**config.mk**
```make
export PLATFORM = ihp-sg13g2
export DESIGN_NAME = node_port_fifo
export DESIGN_NICKNAME = d
export VERILOG_FILES = /design/src/rtl/node_port_fifo.sv
export SDC_FILE = /design/constraint.sdc
export NUM_CORES = 1
export LEC_CHECK = 0
export ABC_AREA = 1
export BUFFER_PORTS_ARGS = -buffer_cell sg13g2_buf_2
export CAP_MARGIN = 20
export CORE_MARGIN = 22
export CORE_UTILIZATION = 35
export DETAILED_ROUTE_END_ITERATION = 7
export GPL_TIMING_DRIVEN = 0
export HOLD_SLACK_MARGIN = 0.05
export PLACE_DENSITY = 0.64
export SKIP_CTS_REPAIR_TIMING = 1
export SLEW_MARGIN = 20
export SYNTH_ARGS = -nofsm -noshare
export SYNTH_HDL_FRONTEND = slang
export SYNTH_SLANG_ARGS = --single-unit
```
**constraint.sdc**
```tcl
create_clock -name clk -period 1.6 [get_ports clk]
set_input_delay 0.16 -clock clk [delete_from_list [all_inputs] [get_ports clk]]
set_output_delay 0.16 -clock clk [all_outputs]
set_load 0.03 [all_outputs]
```
**src/rtl/node_port_fifo.sv**
```systemverilog
// rtl/node_port_fifo.sv - buffered valid/ready channel feeding one node data port
//
// Purpose: small first-word-fall-through FIFO between a producer (neighbouring
// node or external pins) and one 4-bit port of a processor node. When empty,
// the output holds the last consumed word so the node port input stays stable.
// Occupancy and a high-water mark are exported for debug.
//
// Ports:
//   clk          input   clock
//   reset        input   synchronous, active-high reset
//   i_in_valid   input   producer has a word on i_in_data
//   i_in_data    input   word from producer
//   o_in_ready   output  FIFO can accept a word this cycle
//   o_out_valid  output  o_out_data is a fresh, unconsumed head word
//   o_out_data   output  head word when valid, last popped word otherwise
//   i_out_ready  input   node consumes the head word this cycle
//   o_count      output  current occupancy, 0..DEPTH
//   o_hwm        output  maximum occupancy since reset or clear
//   i_hwm_clear  input   synchronous clear of the high-water mark
module node_port_fifo #(
  parameter int WIDTH = 4,
  parameter int DEPTH = 4,
  localparam int AW = $clog2(DEPTH)
) (
  input  logic             clk,
  input  logic             reset,
  input  logic             i_in_valid,
  input  logic [WIDTH-1:0] i_in_data,
  output logic             o_in_ready,
  output logic             o_out_valid,
  output logic [WIDTH-1:0] o_out_data,
  input  logic             i_out_ready,
  output logic [AW:0]      o_count,
  output logic [AW:0]      o_hwm,
  input  logic             i_hwm_clear
);

  localparam logic [AW:0] FULL = (AW+1)'(DEPTH);

  logic [WIDTH-1:0] r_mem [DEPTH];
  logic [AW-1:0]    r_rd_ptr;
  logic [AW-1:0]    r_wr_ptr;
  logic [AW:0]      r_count;
  logic [AW:0]      r_hwm;
  logic [WIDTH-1:0] r_hold;

  logic             w_push;
  logic             w_pop;
  logic [AW:0]      w_count_next;

  // Flags decode from registered count only: a full FIFO refuses a push even
  // when a pop happens in the same cycle, keeping in_ready free of out_ready.
  assign o_in_ready  = (r_count != FULL);
  assign o_out_valid = (r_count != '0);
  assign o_out_data  = o_out_valid ? r_mem[r_rd_ptr] : r_hold;
  assign o_count     = r_count;
  assign o_hwm       = r_hwm;

  assign w_push = i_in_valid & o_in_ready;
  assign w_pop  = o_out_valid & i_out_ready;

  always_comb begin
    w_count_next = r_count;
    if (w_push && !w_pop) begin
      w_count_next = r_count + (AW+1)'(1);
    end else if (w_pop && !w_push) begin
      w_count_next = r_count - (AW+1)'(1);
    end
  end

  // Storage is not reset; writes are suppressed during reset so in_valid is
  // ignored in that cycle.
  always_ff @(posedge clk) begin
    if (!reset && w_push) begin
      r_mem[r_wr_ptr] <= i_in_data;
    end
  end

  always_ff @(posedge clk) begin
    if (reset) begin
      r_rd_ptr <= '0;
      r_wr_ptr <= '0;
      r_count  <= '0;
      r_hwm    <= '0;
      r_hold   <= '0;
    end else begin
      r_count <= w_count_next;
      if (w_push) begin
        r_wr_ptr <= r_wr_ptr + AW'(1);
      end
      if (w_pop) begin
        r_rd_ptr <= r_rd_ptr + AW'(1);
        r_hold   <= r_mem[r_rd_ptr];
      end
      // Clearing loads the next occupancy rather than zero so the mark never
      // under-reports what is currently queued.
      if (i_hwm_clear) begin
        r_hwm <= w_count_next;
      end else if (w_count_next > r_hwm) begin
        r_hwm <= w_count_next;
      end
    end
  end

endmodule

```
**ihp-sg13g2_excerpts/config.mk**
```make
# Some lines of ihp-sg13g2/config.mk
# The design's config.mk overrides what is set with ?=.
export DONT_USE_CELLS += \
sg13g2_lgcp_1 \
sg13g2_sighold \
sg13g2_slgcp_1 \
sg13g2_dfrbp_2
export CORE_MARGIN ?= 17.5
export PLACE_DENSITY ?= 0.65
export MIN_ROUTING_LAYER    ?= Metal2
export MAX_ROUTING_LAYER    ?= Metal5
```
**ihp-sg13g2_excerpts/tech.lef**
```lef
# Some lines of ihp-sg13g2/lef/sg13g2_tech.lef
LAYER Metal2
  TYPE ROUTING ;
  DIRECTION VERTICAL ;
  PITCH 0.48 ;
  WIDTH 0.20 ;
END Metal2
LAYER Metal3
  TYPE ROUTING ;
  DIRECTION HORIZONTAL ;
  PITCH 0.42 ;
  WIDTH 0.20 ;
END Metal3
LAYER Metal4
  TYPE ROUTING ;
  DIRECTION VERTICAL ;
  PITCH 0.48 ;
  WIDTH 0.20 ;
END Metal4
LAYER Metal5
  TYPE ROUTING ;
  DIRECTION HORIZONTAL ;
  PITCH 0.42 ;
  WIDTH 0.20 ;
END Metal5
# Some lines of ihp-sg13g2/lef/sg13g2_stdcell.lef
SITE CoreSite
  CLASS CORE ;
  SIZE 0.48 BY 3.78 ;
END CoreSite
```
**ihp-sg13g2_excerpts/setRC.tcl**
```tcl
# Some lines of ihp-sg13g2/setRC.tcl
# Resistance in kohm and capacitance in pF, per um of wire. Final timing uses extracted values instead.
set_layer_rc -layer Metal2 -resistance 2.53519E-03 -capacitance 1.69121E-04
set_layer_rc -layer Metal3 -resistance 1.54329E-03 -capacitance 1.82832E-04
set_layer_rc -layer Metal4 -resistance 6.31424E-04 -capacitance 1.66454E-04
set_layer_rc -layer Metal5 -resistance 6.84051E-04 -capacitance 8.57431E-05
set_wire_rc -signal -resistance 2.07259E-03 -capacitance 1.73072E-04
set_wire_rc -clock -resistance 2.48603E-03 -capacitance 1.44812E-04
```
**ihp-sg13g2_excerpts/cells.lib**
```liberty
/* Excerpt of the cell library that the flow read, with its values unchanged. It holds, for a
   selection of cell families, the type with the most instances after synthesis (run 1). It also
   covers part of the worst setup path after layout (run 1). Delay tables are given for some arcs of
   that path. Further tables are examples, with their first few index points only. Other cells,
   attributes and tables are omitted. */
/* ihp-sg13g2/lib/sg13g2_stdcell_typ_1p20V_25C.lib */
library (sg13g2_stdcell_typ_1p20V_25C) {
  delay_model : table_lookup;
  capacitive_load_unit (1,pf);
  leakage_power_unit : "1pW";
  time_unit : "1ns";
  voltage_unit : "1V";
  input_threshold_pct_fall : 50;
  input_threshold_pct_rise : 50;
  nom_temperature : 25;
  nom_voltage : 1.2;
  output_threshold_pct_fall : 50;
  output_threshold_pct_rise : 50;
  slew_lower_threshold_pct_fall : 20;
  slew_lower_threshold_pct_rise : 20;
  slew_upper_threshold_pct_fall : 80;
  slew_upper_threshold_pct_rise : 80;
  operating_conditions (sg13g2_stdcell_typ_1p20V_25C) {
    process : 1;
    temperature : 25;
    voltage : 1.2;
  }
  lu_table_template (TIMING_DELAY_7x7ds1) {
    variable_1 : input_net_transition;
    variable_2 : total_output_net_capacitance;
  }
  power_lut_template (passive_POWER_7x1ds1) {
    variable_1 : input_transition_time;
  }
  cell (sg13g2_a21oi_1) {
    area : 9.072;
    cell_leakage_power : 114.477;
    pin (Y) {
      direction : "output";
      function : "!((A1*A2)+B1)";
      timing () {
        related_pin : "A1";
        timing_sense : negative_unate;
        timing_type : combinational;
        cell_rise (TIMING_DELAY_7x7ds1) {
          index_1 ("0.0186, 0.0966, 0.174, 0.3294, 0.6408, 1.263, 2.5074");
          index_2 ("0.001, 0.0234, 0.039, 0.0648, 0.108, 0.18, 0.3");
          values ( \
            "0.0469102, 0.178703, 0.268736, 0.417645, 0.666346, 1.08112, 1.77306", \
            "0.0726478, 0.211162, 0.301619, 0.450773, 0.700058, 1.11469, 1.80719", \
            "0.0867366, 0.238452, 0.33006, 0.479457, 0.728737, 1.14493, 1.8359", \
            "0.104241, 0.286579, 0.384197, 0.536899, 0.787412, 1.20277, 1.8944", \
            "0.123357, 0.362764, 0.476565, 0.644055, 0.90416, 1.32262, 2.015", \
            "0.142695, 0.469674, 0.613915, 0.814119, 1.10644, 1.5496, 2.25152", \
            "0.167298, 0.610371, 0.806202, 1.06678, 1.42268, 1.93598, 2.69387" \
          );
        }
      }
    }
    pin (A1) {
      direction : "input";
      capacitance : 0.00301392;
    }
    pin (A2) {
      direction : "input";
      capacitance : 0.00304949;
    }
    pin (B1) {
      direction : "input";
      capacitance : 0.00287829;
    }
  }
  cell (sg13g2_dfrbpq_1) {
    area : 48.9888;
    cell_leakage_power : 510.516;
    pin (Q) {
      direction : "output";
      function : "IQ";
      timing () {
        related_pin : "CLK";
        timing_sense : non_unate;
        timing_type : rising_edge;
        cell_rise (TIMING_DELAY_7x7ds1) {
          index_1 ("0.0186, 0.0966, 0.174, 0.3294, 0.6408, 1.263, 2.5074");
          index_2 ("0.001, 0.0234, 0.039, 0.0648, 0.108, 0.18, 0.3");
          values ( \
            "0.156312, 0.221556, 0.264872, 0.336742, 0.456284, 0.655461, 0.98727", \
            "0.193883, 0.259702, 0.303134, 0.374646, 0.494267, 0.693571, 1.02603", \
            "0.219552, 0.28525, 0.328671, 0.400172, 0.519756, 0.718981, 1.05283", \
            "0.258003, 0.323679, 0.367198, 0.438686, 0.558207, 0.75734, 1.0894", \
            "0.313349, 0.378983, 0.422406, 0.494019, 0.613563, 0.812697, 1.14462", \
            "0.389671, 0.455303, 0.498808, 0.570266, 0.689911, 0.889149, 1.22102", \
            "0.492522, 0.55849, 0.601935, 0.673454, 0.793027, 0.992345, 1.32417" \
          );
        }
      }
    }
    pin (CLK) {
      direction : "input";
      capacitance : 0.00276968;
      internal_power () {
        rise_power (passive_POWER_7x1ds1) {
          index_1 ("0.0186, 0.0966");
          values ( \
            "0.0110468, 0.0106605" \
          );
        }
      }
    }
    pin (D) {
      direction : "input";
      capacitance : 0.00141962;
    }
    pin (RESET_B) {
      direction : "input";
      capacitance : 0.00508666;
    }
    ff (IQ,IQN) {
      clear : "RESET_B'";
      clocked_on : "CLK";
      next_state : "D";
    }
  }
  cell (sg13g2_inv_1) {
    area : 5.4432;
    cell_leakage_power : 63.0032;
    pin (Y) {
      direction : "output";
      function : "!(A)";
    }
    pin (A) {
      direction : "input";
      capacitance : 0.00286745;
    }
  }
  cell (sg13g2_nand2_1) {
    area : 7.2576;
    cell_leakage_power : 81.2456;
    pin (Y) {
      direction : "output";
      function : "!(A*B)";
      timing () {
        related_pin : "A";
        timing_sense : negative_unate;
        timing_type : combinational;
        cell_fall (TIMING_DELAY_7x7ds1) {
          index_1 ("0.0186, 0.0966, 0.174, 0.3294, 0.6408, 1.263, 2.5074");
          index_2 ("0.001, 0.0234, 0.039, 0.0648, 0.108, 0.18, 0.3");
          values ( \
            "0.0301493, 0.124142, 0.187883, 0.29313, 0.469409, 0.762919, 1.25192", \
            "0.0529312, 0.165599, 0.230177, 0.335584, 0.511926, 0.805905, 1.2946", \
            "0.0657727, 0.201198, 0.27019, 0.377409, 0.55381, 0.84744, 1.33675", \
            "0.083334, 0.257155, 0.338092, 0.455491, 0.636576, 0.930417, 1.41947", \
            "0.108238, 0.339725, 0.442995, 0.58445, 0.789091, 1.09727, 1.58804", \
            "0.142924, 0.458353, 0.594399, 0.778627, 1.03151, 1.38982, 1.91688", \
            "0.191579, 0.617376, 0.80621, 1.05328, 1.38733, 1.84044, 2.47157" \
          );
        }
      }
    }
    pin (A) {
      direction : "input";
      capacitance : 0.00288593;
    }
    pin (B) {
      direction : "input";
      capacitance : 0.00297812;
    }
  }
  cell (sg13g2_o21ai_1) {
    area : 9.072;
    cell_leakage_power : 126.64;
    pin (Y) {
      direction : "output";
      function : "!((A1+A2)*B1)";
    }
    pin (A1) {
      direction : "input";
      capacitance : 0.00337155;
    }
    pin (A2) {
      direction : "input";
      capacitance : 0.0033406;
    }
    pin (B1) {
      direction : "input";
      capacitance : 0.00320963;
    }
  }
}
```
### The excerpt's cells in the synthesized netlist (run 1)

Instances and area:

| cell | count | area of all instances (um2) |
|---|---|---|
| dfrbpq_1 | 32 | 1567.6 |
| nand2_1 | 32 | 232.2 |
| o21ai_1 | 30 | 272.2 |
| inv_1 | 25 | 136.1 |
| a21oi_1 | 21 | 190.5 |
| types not in the excerpt (17) | 55 | 511.7 |
| all cells | 195 | 2910.3 |

### Worst setup path after layout (run 1), arc by arc

Extracted parasitics: loads include the wires, and delays are computed at the effective capacitance, not at the whole load.

| start of the path | value |
|---|---|
| kind | register to output |
| clock arrival at the launching flip-flop | 0.2167 ns |

Arc by arc:

| cell | timing arc | edges | wire delay to the input (ns) | input slew (ns) | load capacitance (pF) | arc delay (ns) | arrival at the output (ns) |
|---|---|---|---|---|---|---|---|
| dfrbpq_1 | CLK -> Q | rise -> rise | 0.0000 | 0.0351 | 0.0297 | 0.2468 | 0.4635 |
| buf_1 | A -> X | rise -> rise | 0.0006 | 0.1262 | 0.0140 | 0.1294 | 0.5936 |
| buf_1 | A -> X | rise -> rise | 0.0000 | 0.0669 | 0.0385 | 0.1782 | 0.7718 |
| a21oi_1 | A1 -> Y | rise -> fall | 0.0007 | 0.1621 | 0.0048 | 0.1049 | 0.8774 |
| o21ai_1 | B1 -> Y | fall -> rise | 0.0000 | 0.0708 | 0.0045 | 0.0562 | 0.9336 |
| nand2_1 | A -> Y | rise -> fall | 0.0000 | 0.0867 | 0.0117 | 0.1026 | 1.0362 |
| a21oi_1 | A1 -> Y | fall -> rise | 0.0002 | 0.0853 | 0.0035 | 0.0841 | 1.1204 |
| buf_2 | A -> X | rise -> rise | 0.0000 | 0.0639 | 0.0325 | 0.1262 | 1.2466 |

| at the end point | value |
|---|---|
| arrival time | 1.2471 ns |
| data required time | 1.4400 ns |
| slack | 0.1929 ns |

==> results of run 1 <==
how the worst max path moves through the flow:
stage	end	slack, ns	cells past startpoint	start
floorplan	o_hwm[0]$_SDFFE_PP0P_	0.27	12	o_count[1]$_SDFF_PP0_
global placement	o_hwm[0]$_SDFFE_PP0P_	0.30	13	o_count[1]$_SDFF_PP0_
detailed placement	o_hwm[0]$_SDFFE_PP0P_	0.17	14	o_count[2]$_SDFF_PP0_
CTS	o_hwm[0]$_SDFFE_PP0P_	0.15	14	o_count[2]$_SDFF_PP0_
global route	o_hwm[0]$_SDFFE_PP0P_	0.01	14	o_count[1]$_SDFF_PP0_
finish	o_out_data[1]	0.19	7	flop
power by group:
group	total (W)	switching, W	internal (W)
combinational	0.000658	0.000417	0.000241
clock	0.000387	0.000181	0.000205
sequential	0.00141	0.0000724	0.00134
total	0.00245	0.000671	0.00178
per-layer routing:
layer	vias to the layer above	global-route usage, %
Metal2	531	9.72
Metal1	752	-
Metal4	0	0
Metal5	-	0
Metal3	4	6.48
area by class of cell:
type / instances / area share (%)
Tie cell: 32 / 6.68
Clock buffer: 9 / 3.76
Buffer: 6 / 1.25
Timing Repair Buffer: 24 / 6.01
Multi-Input combinational cell: 129 / 32.7
Inverter: 27 / 4.44
Sequential cell: 32 / 45.1
cell families (layout without fill, tap and decap cells):
kind of cell	Yosys count	count (layout)	share of synthesized area [%]
XOR/XNOR	1	1	0.499
flip-flops	32	32	53.9
AND/OR/NAND/NOR	76	76	22.2
buffers and inverters	33	66	6.80
AO/OA/AOI/OAI	52	52	16.4
other	1	32	0.249
flip-flops by register name, summed over array words and instances, names as in the netlist, named ones only:
signal / cells
r_rd_ptr: 2
r_wr_ptr: 2
r_hold: 4
o_hwm: 3
o_count: 3
r_mem: 16
cell usage in the layout, fill, tap and decap left out, drive strengths merged:
cell type	instances
o21ai	30
buf	39
inv	27
tiehi	32
nand4	1
nand3	9
or2	1
a21oi	22
nand2	42
xnor2	1
nand2b	1
nor3	3
nor2b	5
dfrbpq	32
and3	1
nor2	13
stage by stage:
step / cell area (um2) / util [%] / std cells
finish: 3470 / 44.1 / 259
global route: 3470 / 44.1 / 259
CTS: 3470 / 44.1 / 259
detailed placement: 3340 / 42.4 / 250
global placement: 3310 / 41.9 / 245
floorplan: 3140 / - / 226
cells in the mapped netlist, types with 2 or more instances:
master and count:
nand3_1 9, nor2_1 11, nand2_1 32, inv_1 25, dfrbpq_1 32, o21ai_1 30, nor2b_1 3, nor2b_2 2
a21oi_1 21, buf_1 6, nand2_2 10, nor3_1 3, nor2_2 2
worst max-delay path, stage by stage (launching register included):
cell      delay (ns)
dfrbpq_1        0.25
buf_1           0.13
buf_1           0.18
a21oi_1         0.10
o21ai_1         0.06
nand2_1         0.10
a21oi_1         0.08
buf_2           0.13
==> run summary, run 1 <==
Status -> completed
FF-to-FF End -> o_hwm[0]$_SDFFE_PP0P_
# port buffers -> 19
Dpl hpwl -> 3680 um
Number of vias per cell -> 4.97
Grt ovf -> 0
Starting density of the core -> 36.9%
H-tree depth -> 3
Synth unique cells -> 22
FILL cells -> 512
Yosys warning total -> 1
Rows -> 23
Final Setup Violations -> 0
Die ar. -> 0.0183 mm2
R2r worst-path depth -> 14
Crit. End Element -> primary output
Top-area cell type share of the netlist area -> 53.9%
WHS -> 0.165 ns
Hold Path Depth -> 3
Clock latency on the worst-skew pair -> 0.22 ns
Worst clock skew -> 0.00388 ns
Drt pass-1 iters -> 4
Starting DRT DRC Count -> 21
Number of buffers created by CTS -> 9
Wl on Metal2 -> 2660 um
Critical Path RT -> 1.44 ns
Worst Hold Path EP -> o_hwm[2]$_SDFFE_PP0P_
Largest net degree at the start of global routing -> 9
Clock Tree Buf Depth -> 2
Setup ws final -> 0.193 ns
Top Metal Used -> Metal4
Worst reg-to-reg setup slack -> 0.20 ns
Max-cap violations -> 0
Power per cell area -> 706 mW/mm2
DP Worst Slack -> 0.166 ns
Slew Limit Fails -> 0
Peak supply drop -> 9.63 mV
Setup TNS -> 0 ns
Ys flop type -> dfrbpq_1
Die Ht -> 135 um
Routability Congestion -> 0.472
Total GRT Usage -> 3.95%
Reg clk slew, reported paths -> 0.04 ns
Die width -> 135 um
Final-report hold violation count -> 0
Tmin final -> 1.41 ns
Sequential cell area -> 0.00157 mm2
Initial antenna violation count -> 0
I/O pins -> 21
Core Region -> 0.00789 mm2
Share of the cycle needed by the critical path after routing -> 87.9%
Register area share after synthesis -> 53.9%
Tap cells -> 0
CTS tree -> done
Crit path kind -> flop to primary output
Hold path start -> i_hwm_clear
Multi-input gate area -> 0.00114 mm2
Routed len/inst -> 18.3 um
Max-fanout violation count -> 0
Reg-to-Reg Start -> o_count[2]$_SDFF_PP0_
DR WL Metal3 -> 2070 um
Total power -> 0.00245 W
Max Fclk -> 0.711 GHz
ANT nets after route -> 0
Synth Cell Area -> 0.00291 mm2
Detailed-route via count -> 1287
N_diodes -> 0
CP Max Fanout -> 8
Top cell type by total area after synthesis -> dfrbpq_1
DR WL Metal4 -> 6 um
Avg Cell Area, Syn -> 14.9 um2
Layout area overhead -> 19.4%
# clock sinks -> 32
Critical Path Start Type -> flop
Top cells by area, synth -> dfrbpq_1 54%, o21ai_1 9.4%, nand2_1 8.0%, a21oi_1 6.5%, inv_1 4.7%
Worst-margin pin slew -> 0.226 ns
RSZ-0062 raised after global routing -> false
DRC -> 0
Final WL -> 4730 um
Seq cells post-synth -> 32
First-pass GRT wire length -> 7650 um
Cells after Synth -> 195
Ratio of cells with drive above 1 in the final layout -> 17.4%
Critical path arrival -> 1.25 ns
Hold Path Class -> input port to flop
Normalized max-slew margin -> 91.0%
Clock Root Buffer -> buf_4
NumNets Final -> 270
Lkg Pwr -> 286 nW
Vias in the first global route -> 1394
Note: power is estimated with default switching activity, not from simulation.
==> inputs of run 2 (changes only) <==
Settings changed: CORE_UTILIZATION 35 to 42, PLACE_DENSITY 0.64 to 0.73.
==> run summary, run 2 (same netlist as run 1, synthesis figures left out) <==
Clock Tree Buf Depth -> 2 (unchanged)
Share of the cycle needed by the critical path after routing -> 88.1% (was 87.9%)
FF-to-FF End -> o_hwm[0]$_SDFFE_PP0P_ (unchanged)
Vias in the first global route -> 1413 (was 1394)
Core Region -> 0.00659 mm2 (was 0.00789 mm2)
Slowest CP cell -> dfrbpq_1 (unchanged)
Largest reg by FF count -> r_mem (unchanged)
Dpl hpwl -> 3790 um (was 3680 um)
Hold Path Class -> input port to flop (unchanged)
Ratio of cells with drive above 1 in the final layout -> 17.4% (unchanged)
Routability Congestion -> 0.470 (was 0.472)
Die Ht -> 127 um (was 135 um)
Starting DRT DRC Count -> 35 (was 21)
Setup TNS -> 0 ns (unchanged)
NumNets Final -> 270 (unchanged)
Reg clk slew, reported paths -> 0.04 ns (about the same)
Critical Path RT -> 1.69 ns (was 1.44 ns)
Number of buffers created by CTS -> 9 (unchanged)
H-tree depth -> 3 (unchanged)
Biggest regs -> r_mem (16), r_hold (4) (unchanged)
Worst Hold Path EP -> r_mem[0][1]$_DFFE_PP_ (was o_hwm[2]$_SDFFE_PP0P_)
Reg-to-Reg Start -> o_count[2]$_SDFF_PP0_ (unchanged)
Lkg Pwr -> 205 nW (was 286 nW)
CP Max Fanout -> 8 (unchanged)
Max-fanout violation count -> 0 (unchanged)
Max reg flops -> 16 (unchanged)
Final Setup Violations -> 0 (unchanged)
Critical-path cell list -> inv_1 > nand2_2 > buf_1 > nand2_2 > inv_4 > nand2_2 > nor2_1 > nor2_2 > nand3_1 > nor2b_2 > nand2_2 > nand3_1 > nand2_1 > nor2b_1 (was buf_1 > buf_1 > a21oi_1 > o21ai_1 > nand2_1 > a21oi_1 > buf_2)
# port buffers -> 19 (unchanged)
Multi-input gate area -> 0.00114 mm2 (unchanged)
CTS tree -> done (unchanged)
Clock Root Buffer -> buf_4 (unchanged)
Power per cell area -> 707 mW/mm2 (was 706 mW/mm2)
Critical path arrival -> 1.50 ns (was 1.25 ns)
First-pass GRT wire length -> 7970 um (was 7650 um)
RSZ-0062 raised after global routing -> false (unchanged)
Number of vias per cell -> 5.17 (was 4.97)
Cell family with most CP delay -> simple AND/OR/NAND/NOR gates (was buffers and inverters)
Normalized max-slew margin -> 90.4% (was 91.0%)
Design area -> 0.00347 mm2 (unchanged)
Hold path start -> i_in_data[1] (was i_hwm_clear)
Max Fclk -> 0.710 GHz (was 0.711 GHz)
Tmin final -> 1.41 ns (about the same)
Crit. End Element -> flop (was primary output)
Tap cells -> 0 (unchanged)
CP peak stage delay -> 0.24 ns (was 0.25 ns)
Crit path kind -> flop to flop (was flop to primary output)
ANT nets after route -> 0 (unchanged)
Detailed-route via count -> 1340 (was 1287)
Die ar. -> 0.0162 mm2 (was 0.0183 mm2)
Clock latency on the worst-skew pair -> 0.22 ns (about the same)
Commonest cells after routing, fill and taps aside -> 32 x nand2_1, 32 x dfrbpq_1, 32 x tiehi (unchanged)
Starting density of the core -> 44.2% (was 36.9%)
DRC -> 0 (unchanged)
Drt pass-1 iters -> 4 (unchanged)
Critical Path Start Type -> flop (unchanged)
Hold Path Depth -> 3 (unchanged)
Routed len/inst -> 18.3 um (about the same)
Worst clock skew -> 0.00474 ns (was 0.00388 ns)
Peak supply drop -> 5.65 mV (was 9.63 mV)
R2r worst-path depth -> 14 (unchanged)
Layout area overhead -> 19.4% (unchanged)
N_diodes -> 0 (unchanged)
# clock sinks -> 32 (unchanged)
Final WL -> 4750 um (was 4730 um)
Largest net degree at the start of global routing -> 9 (unchanged)
Worst-margin pin slew -> 0.241 ns (was 0.226 ns)
Die width -> 127 um (was 135 um)
Rows -> 21 (was 23)
FILL cells -> 406 (was 512)
Placed cell areas -> 0.00334 mm2 (unchanged)
CP bufs+invs -> 3 (unchanged)
Grt ovf -> 0 (unchanged)
I/O pins -> 21 (unchanged)
Most used cell, CP -> nand2_2
Initial antenna violation count -> 0 (unchanged)
Sequential cell area -> 0.00157 mm2 (unchanged)
Total GRT Usage -> 4.52% (was 3.95%)
Status -> completed (unchanged)
Max-cap violations -> 0 (unchanged)
Worst reg-to-reg setup slack -> 0.19 ns (was 0.20 ns)
Final-report hold violation count -> 0 (unchanged)
Slew Limit Fails -> 0 (unchanged)
-- run 2: cell counts in the layout (fill, tap and decap cells not counted) --
No cell type changed its count.
-- run 2: worst max-delay path by stage --
stage	slack, ns	cells after the start	end	from
5_1_grt	0.005	14	o_hwm[0]$_SDFFE_PP0P_	o_count[2]$_SDFF_PP0_
3_5_place_dp	0.19	14	o_hwm[0]$_SDFFE_PP0P_	o_count[2]$_SDFF_PP0_
4_1_cts	0.17	14	o_hwm[0]$_SDFFE_PP0P_	o_count[2]$_SDFF_PP0_
6_report	0.19	14	o_hwm[0]$_SDFFE_PP0P_	o_count[2]$_SDFF_PP0_
3_3_place_gp	0.31	12	o_hwm[0]$_SDFFE_PP0P_	o_count[1]$_SDFF_PP0_
2_1_floorplan	0.27	12	o_hwm[0]$_SDFFE_PP0P_	o_count[1]$_SDFF_PP0_
-- run 2: through the flow --
stage	hold WS, ns	power (W)	utilization [%]	setup slack [ns]	cells
after floorplan	0.268	0.00189	-	0.266	226
after global placement	0.278	0.00206	50.2	0.305	245
after detailed placement	0.283	0.00210	50.7	0.193	250
after CTS	0.164	0.00249	52.7	0.174	259
after global routing	0.160	0.00260	52.7	0.00493	259
final	0.173	0.00246	52.7	0.191	259
-- run 2: worst register-to-register path, stage delays in order (launching register included) --
cell	delay, ns
dfrbpq_1	0.24
inv_1	0.08
nand2_2	0.06
buf_1	0.17
nand2_2	0.12
inv_4	0.05
nand2_2	0.06
nor2_1	0.08
nor2_2	0.05
nand3_1	0.04
nor2b_2	0.12
nand2_2	0.07
nand3_1	0.05
nand2_1	0.05
nor2b_1	0.06
-- run 2: cell type report --
class | count | area share, %
sequential | 32 | 45.1
multi-input combinational | 129 | 32.7
tie | 32 | 6.68
timing repair buffer | 24 | 6.01
inverter | 27 | 4.44
clock buffer | 9 | 3.76
buffer | 6 | 1.25
-- run 2: where the power goes --
group | total (W) | internal (W) | switching [W]
clock network | 0.000383 | 0.000205 | 0.000178
registers | 0.00141 | 0.00134 | 0.0000762
logic | 0.000662 | 0.000241 | 0.000421
-- run 2: metal layers --
metal | wire, um | GRT usage (%) | vias up
Metal5 | 0 | 0 | -
Metal4 | 34 | 0 | 0
Metal3 | 2160 | 7.17 | 6
Metal2 | 2560 | 11.4 | 572
Metal1 | - | - | 762
==> inputs of run 3 (changes only) <==
Settings changed: CAP_MARGIN 20 to unset, PLACE_DENSITY 0.73 to 0.71.
==> run summary, run 3 (same netlist as run 1, synthesis figures left out) <==
NumNets Final -> 270 (unchanged)
Crit path kind -> flop to primary output (was flop to flop)
Setup TNS -> 0 ns (unchanged)
Hold Path Class -> input port to flop (unchanged)
Int Power -> 0.00178 W (about the same)
Placed cell areas -> 0.00334 mm2 (unchanged)
Lkg Pwr -> 203 nW (was 205 nW)
N_diodes -> 0 (unchanged)
Largest net degree at the start of global routing -> 9 (unchanged)
Routability Congestion -> 0.469 (was 0.470)
Dpl cells -> 250 (unchanged)
Sequential cell area -> 0.00157 mm2 (unchanged)
H-tree depth -> 3 (unchanged)
Max-cap violations -> 0 (unchanged)
Clock latency on the worst-skew pair -> 0.22 ns (about the same)
Clock Tree Buf Depth -> 2 (unchanged)
Clock Root Buffer -> buf_4 (unchanged)
DR WL Metal4 -> 7 um (was 34 um)
ANT nets after route -> 0 (unchanged)
Crit. End Element -> primary output (was flop)
Die width -> 127 um (unchanged)
Grt ovf -> 0 (unchanged)
Drt pass-1 iters -> 4 (unchanged)
Final-report hold violation count -> 0 (unchanged)
Design area -> 0.00347 mm2 (unchanged)
Peak supply drop -> 3.47 mV (was 5.65 mV)
Number of buffers created by CTS -> 9 (unchanged)
CP Max Fanout -> 8 (unchanged)
Worst-margin pin slew -> 0.219 ns (was 0.241 ns)
Net Sw Frac -> 27.4% (was 27.5%)
Core Region -> 0.00659 mm2 (unchanged)
Final Setup Violations -> 0 (unchanged)
Worst clock skew -> 0.00335 ns (was 0.00474 ns)
I/O pins -> 21 (unchanged)
Rows -> 21 (unchanged)
Final std cells w/o fill -> 259 (unchanged)
Starting DRT DRC Count -> 33 (was 35)
Normalized max-slew margin -> 91.3% (was 90.4%)
Routed len/inst -> 18.1 um (was 18.3 um)
Starting density of the core -> 44.2% (unchanged)
Layout area overhead -> 19.4% (unchanged)
Max reg flops -> 16 (unchanged)
Die Ht -> 127 um (unchanged)
DRC -> 0 (unchanged)
Final WL -> 4690 um (was 4750 um)
Core Util, Final -> 52.7% (unchanged)
Commonest cells after routing, fill and taps aside -> 32 x nand2_1, 32 x dfrbpq_1, 32 x tiehi (unchanged)
# port buffers -> 19 (unchanged)
Tmin final -> 1.41 ns (about the same)
P_sw -> 0.000673 W (was 0.000675 W)
# clock sinks -> 32 (unchanged)
FILL cells -> 408 (was 406)
DR WL Metal3 -> 2150 um (was 2160 um)
Number of vias per cell -> 5.10 (was 5.17)
Seq pwr share -> 57.4% (was 57.5%)
Reg clk slew, reported paths -> 0.04 ns (about the same)
Die ar. -> 0.0162 mm2 (unchanged)
Tap cells -> 0 (unchanged)
Power per cell area -> 707 mW/mm2 (about the same)
Dpl hpwl -> 3700 um (was 3790 um)
Total GRT Usage -> 4.38% (was 4.52%)
Biggest regs -> r_mem (16), r_hold (4) (unchanged)
Critical path arrival -> 1.25 ns (was 1.50 ns)
Vias in the first global route -> 1369 (was 1413)
First-pass GRT wire length -> 7570 um (was 7970 um)
CTS tree -> done (unchanged)
Slew Limit Fails -> 0 (unchanged)
RSZ-0062 raised after global routing -> false (unchanged)
Critical Path Start Type -> flop (unchanged)
Critical Path RT -> 1.44 ns (was 1.69 ns)
Status -> completed (unchanged)
Detailed-route via count -> 1322 (was 1340)
Max Fclk -> 0.711 GHz (was 0.710 GHz)
Initial antenna violation count -> 0 (unchanged)
Max-fanout violation count -> 0 (unchanged)
Wl on Metal2 -> 2530 um (was 2560 um)
Clock network power share -> 15.7% (was 15.6%)
Ratio of cells with drive above 1 in the final layout -> 17.4% (unchanged)
Largest reg by FF count -> r_mem (unchanged)
Multi-input gate area -> 0.00114 mm2 (unchanged)
Gate power share -> 26.9% (about the same)
Share of the cycle needed by the critical path after routing -> 88.0% (was 88.1%)
## run 3: layout make-up
type / instances / area share, %
flip-flops and latches: 32 / 45.1
repair buffers: 24 / 6.01
multi-input cells: 129 / 32.7
tie cells: 32 / 6.68
plain buffers: 6 / 1.25
clock buffers: 9 / 3.76
inverters: 27 / 4.44
## run 3: path summary, 6_finish.rpt
| kind | slack (ns) | depth (start not counted) | endpoint | start |
|---|---|---|---|---|
| hold / removal | 0.17 | 3 | r_mem[0][2]$_DFFE_PP_ | i_in_data[2] |
| setup / recovery | 0.19 | 7 | o_out_data[1] | flop |
| setup reg to reg | 0.20 | 14 | o_hwm[0]$_SDFFE_PP0P_ | o_count[2]$_SDFF_PP0_ |
| hold reg to reg | 0.29 | 2 | r_mem[0][2]$_DFFE_PP_ | r_mem[0][2]$_DFFE_PP_ |
## run 3: stage by stage
stage	power [W]	setup WS, ns	hold slack, ns
floorplan	0.00189	0.266	0.268
global placement	0.00206	0.304	0.277
detailed placement	0.00209	0.191	0.282
CTS	0.00248	0.174	0.165
global route	0.00259	0.0451	0.163
finish	0.00246	0.193	0.168
## run 3: metal layers
| metal | share of wire [%] | global-route usage [%] | vias to the layer above |
|---|---|---|---|
| Metal5 | 0 | 0 | - |
| Metal4 | 0.15 | 0 | 0 |
| Metal3 | 46 | 7.04 | 4 |
| Metal2 | 54 | 11.0 | 562 |
| Metal1 | - | - | 756 |
## run 3: critical path, stage by stage, from the launching register on
cell	delay [ns]
dfrbpq_1	0.25
buf_1	0.13
buf_1	0.18
a21oi_1	0.11
o21ai_1	0.05
nand2_1	0.11
a21oi_1	0.08
buf_2	0.13
## run 3: power by group through the flow
stage | Sequential [W] | Combinational, W | Clock, W
after floorplan | 0.00144 | 0.000447 | 0
after CTS | 0.00141 | 0.000672 | 0.000397
after global placement | 0.00142 | 0.000643 | 0
final | 0.00141 | 0.000661 | 0.000384
after detailed placement | 0.00142 | 0.000668 | 0
after global routing | 0.00143 | 0.000736 | 0.000427
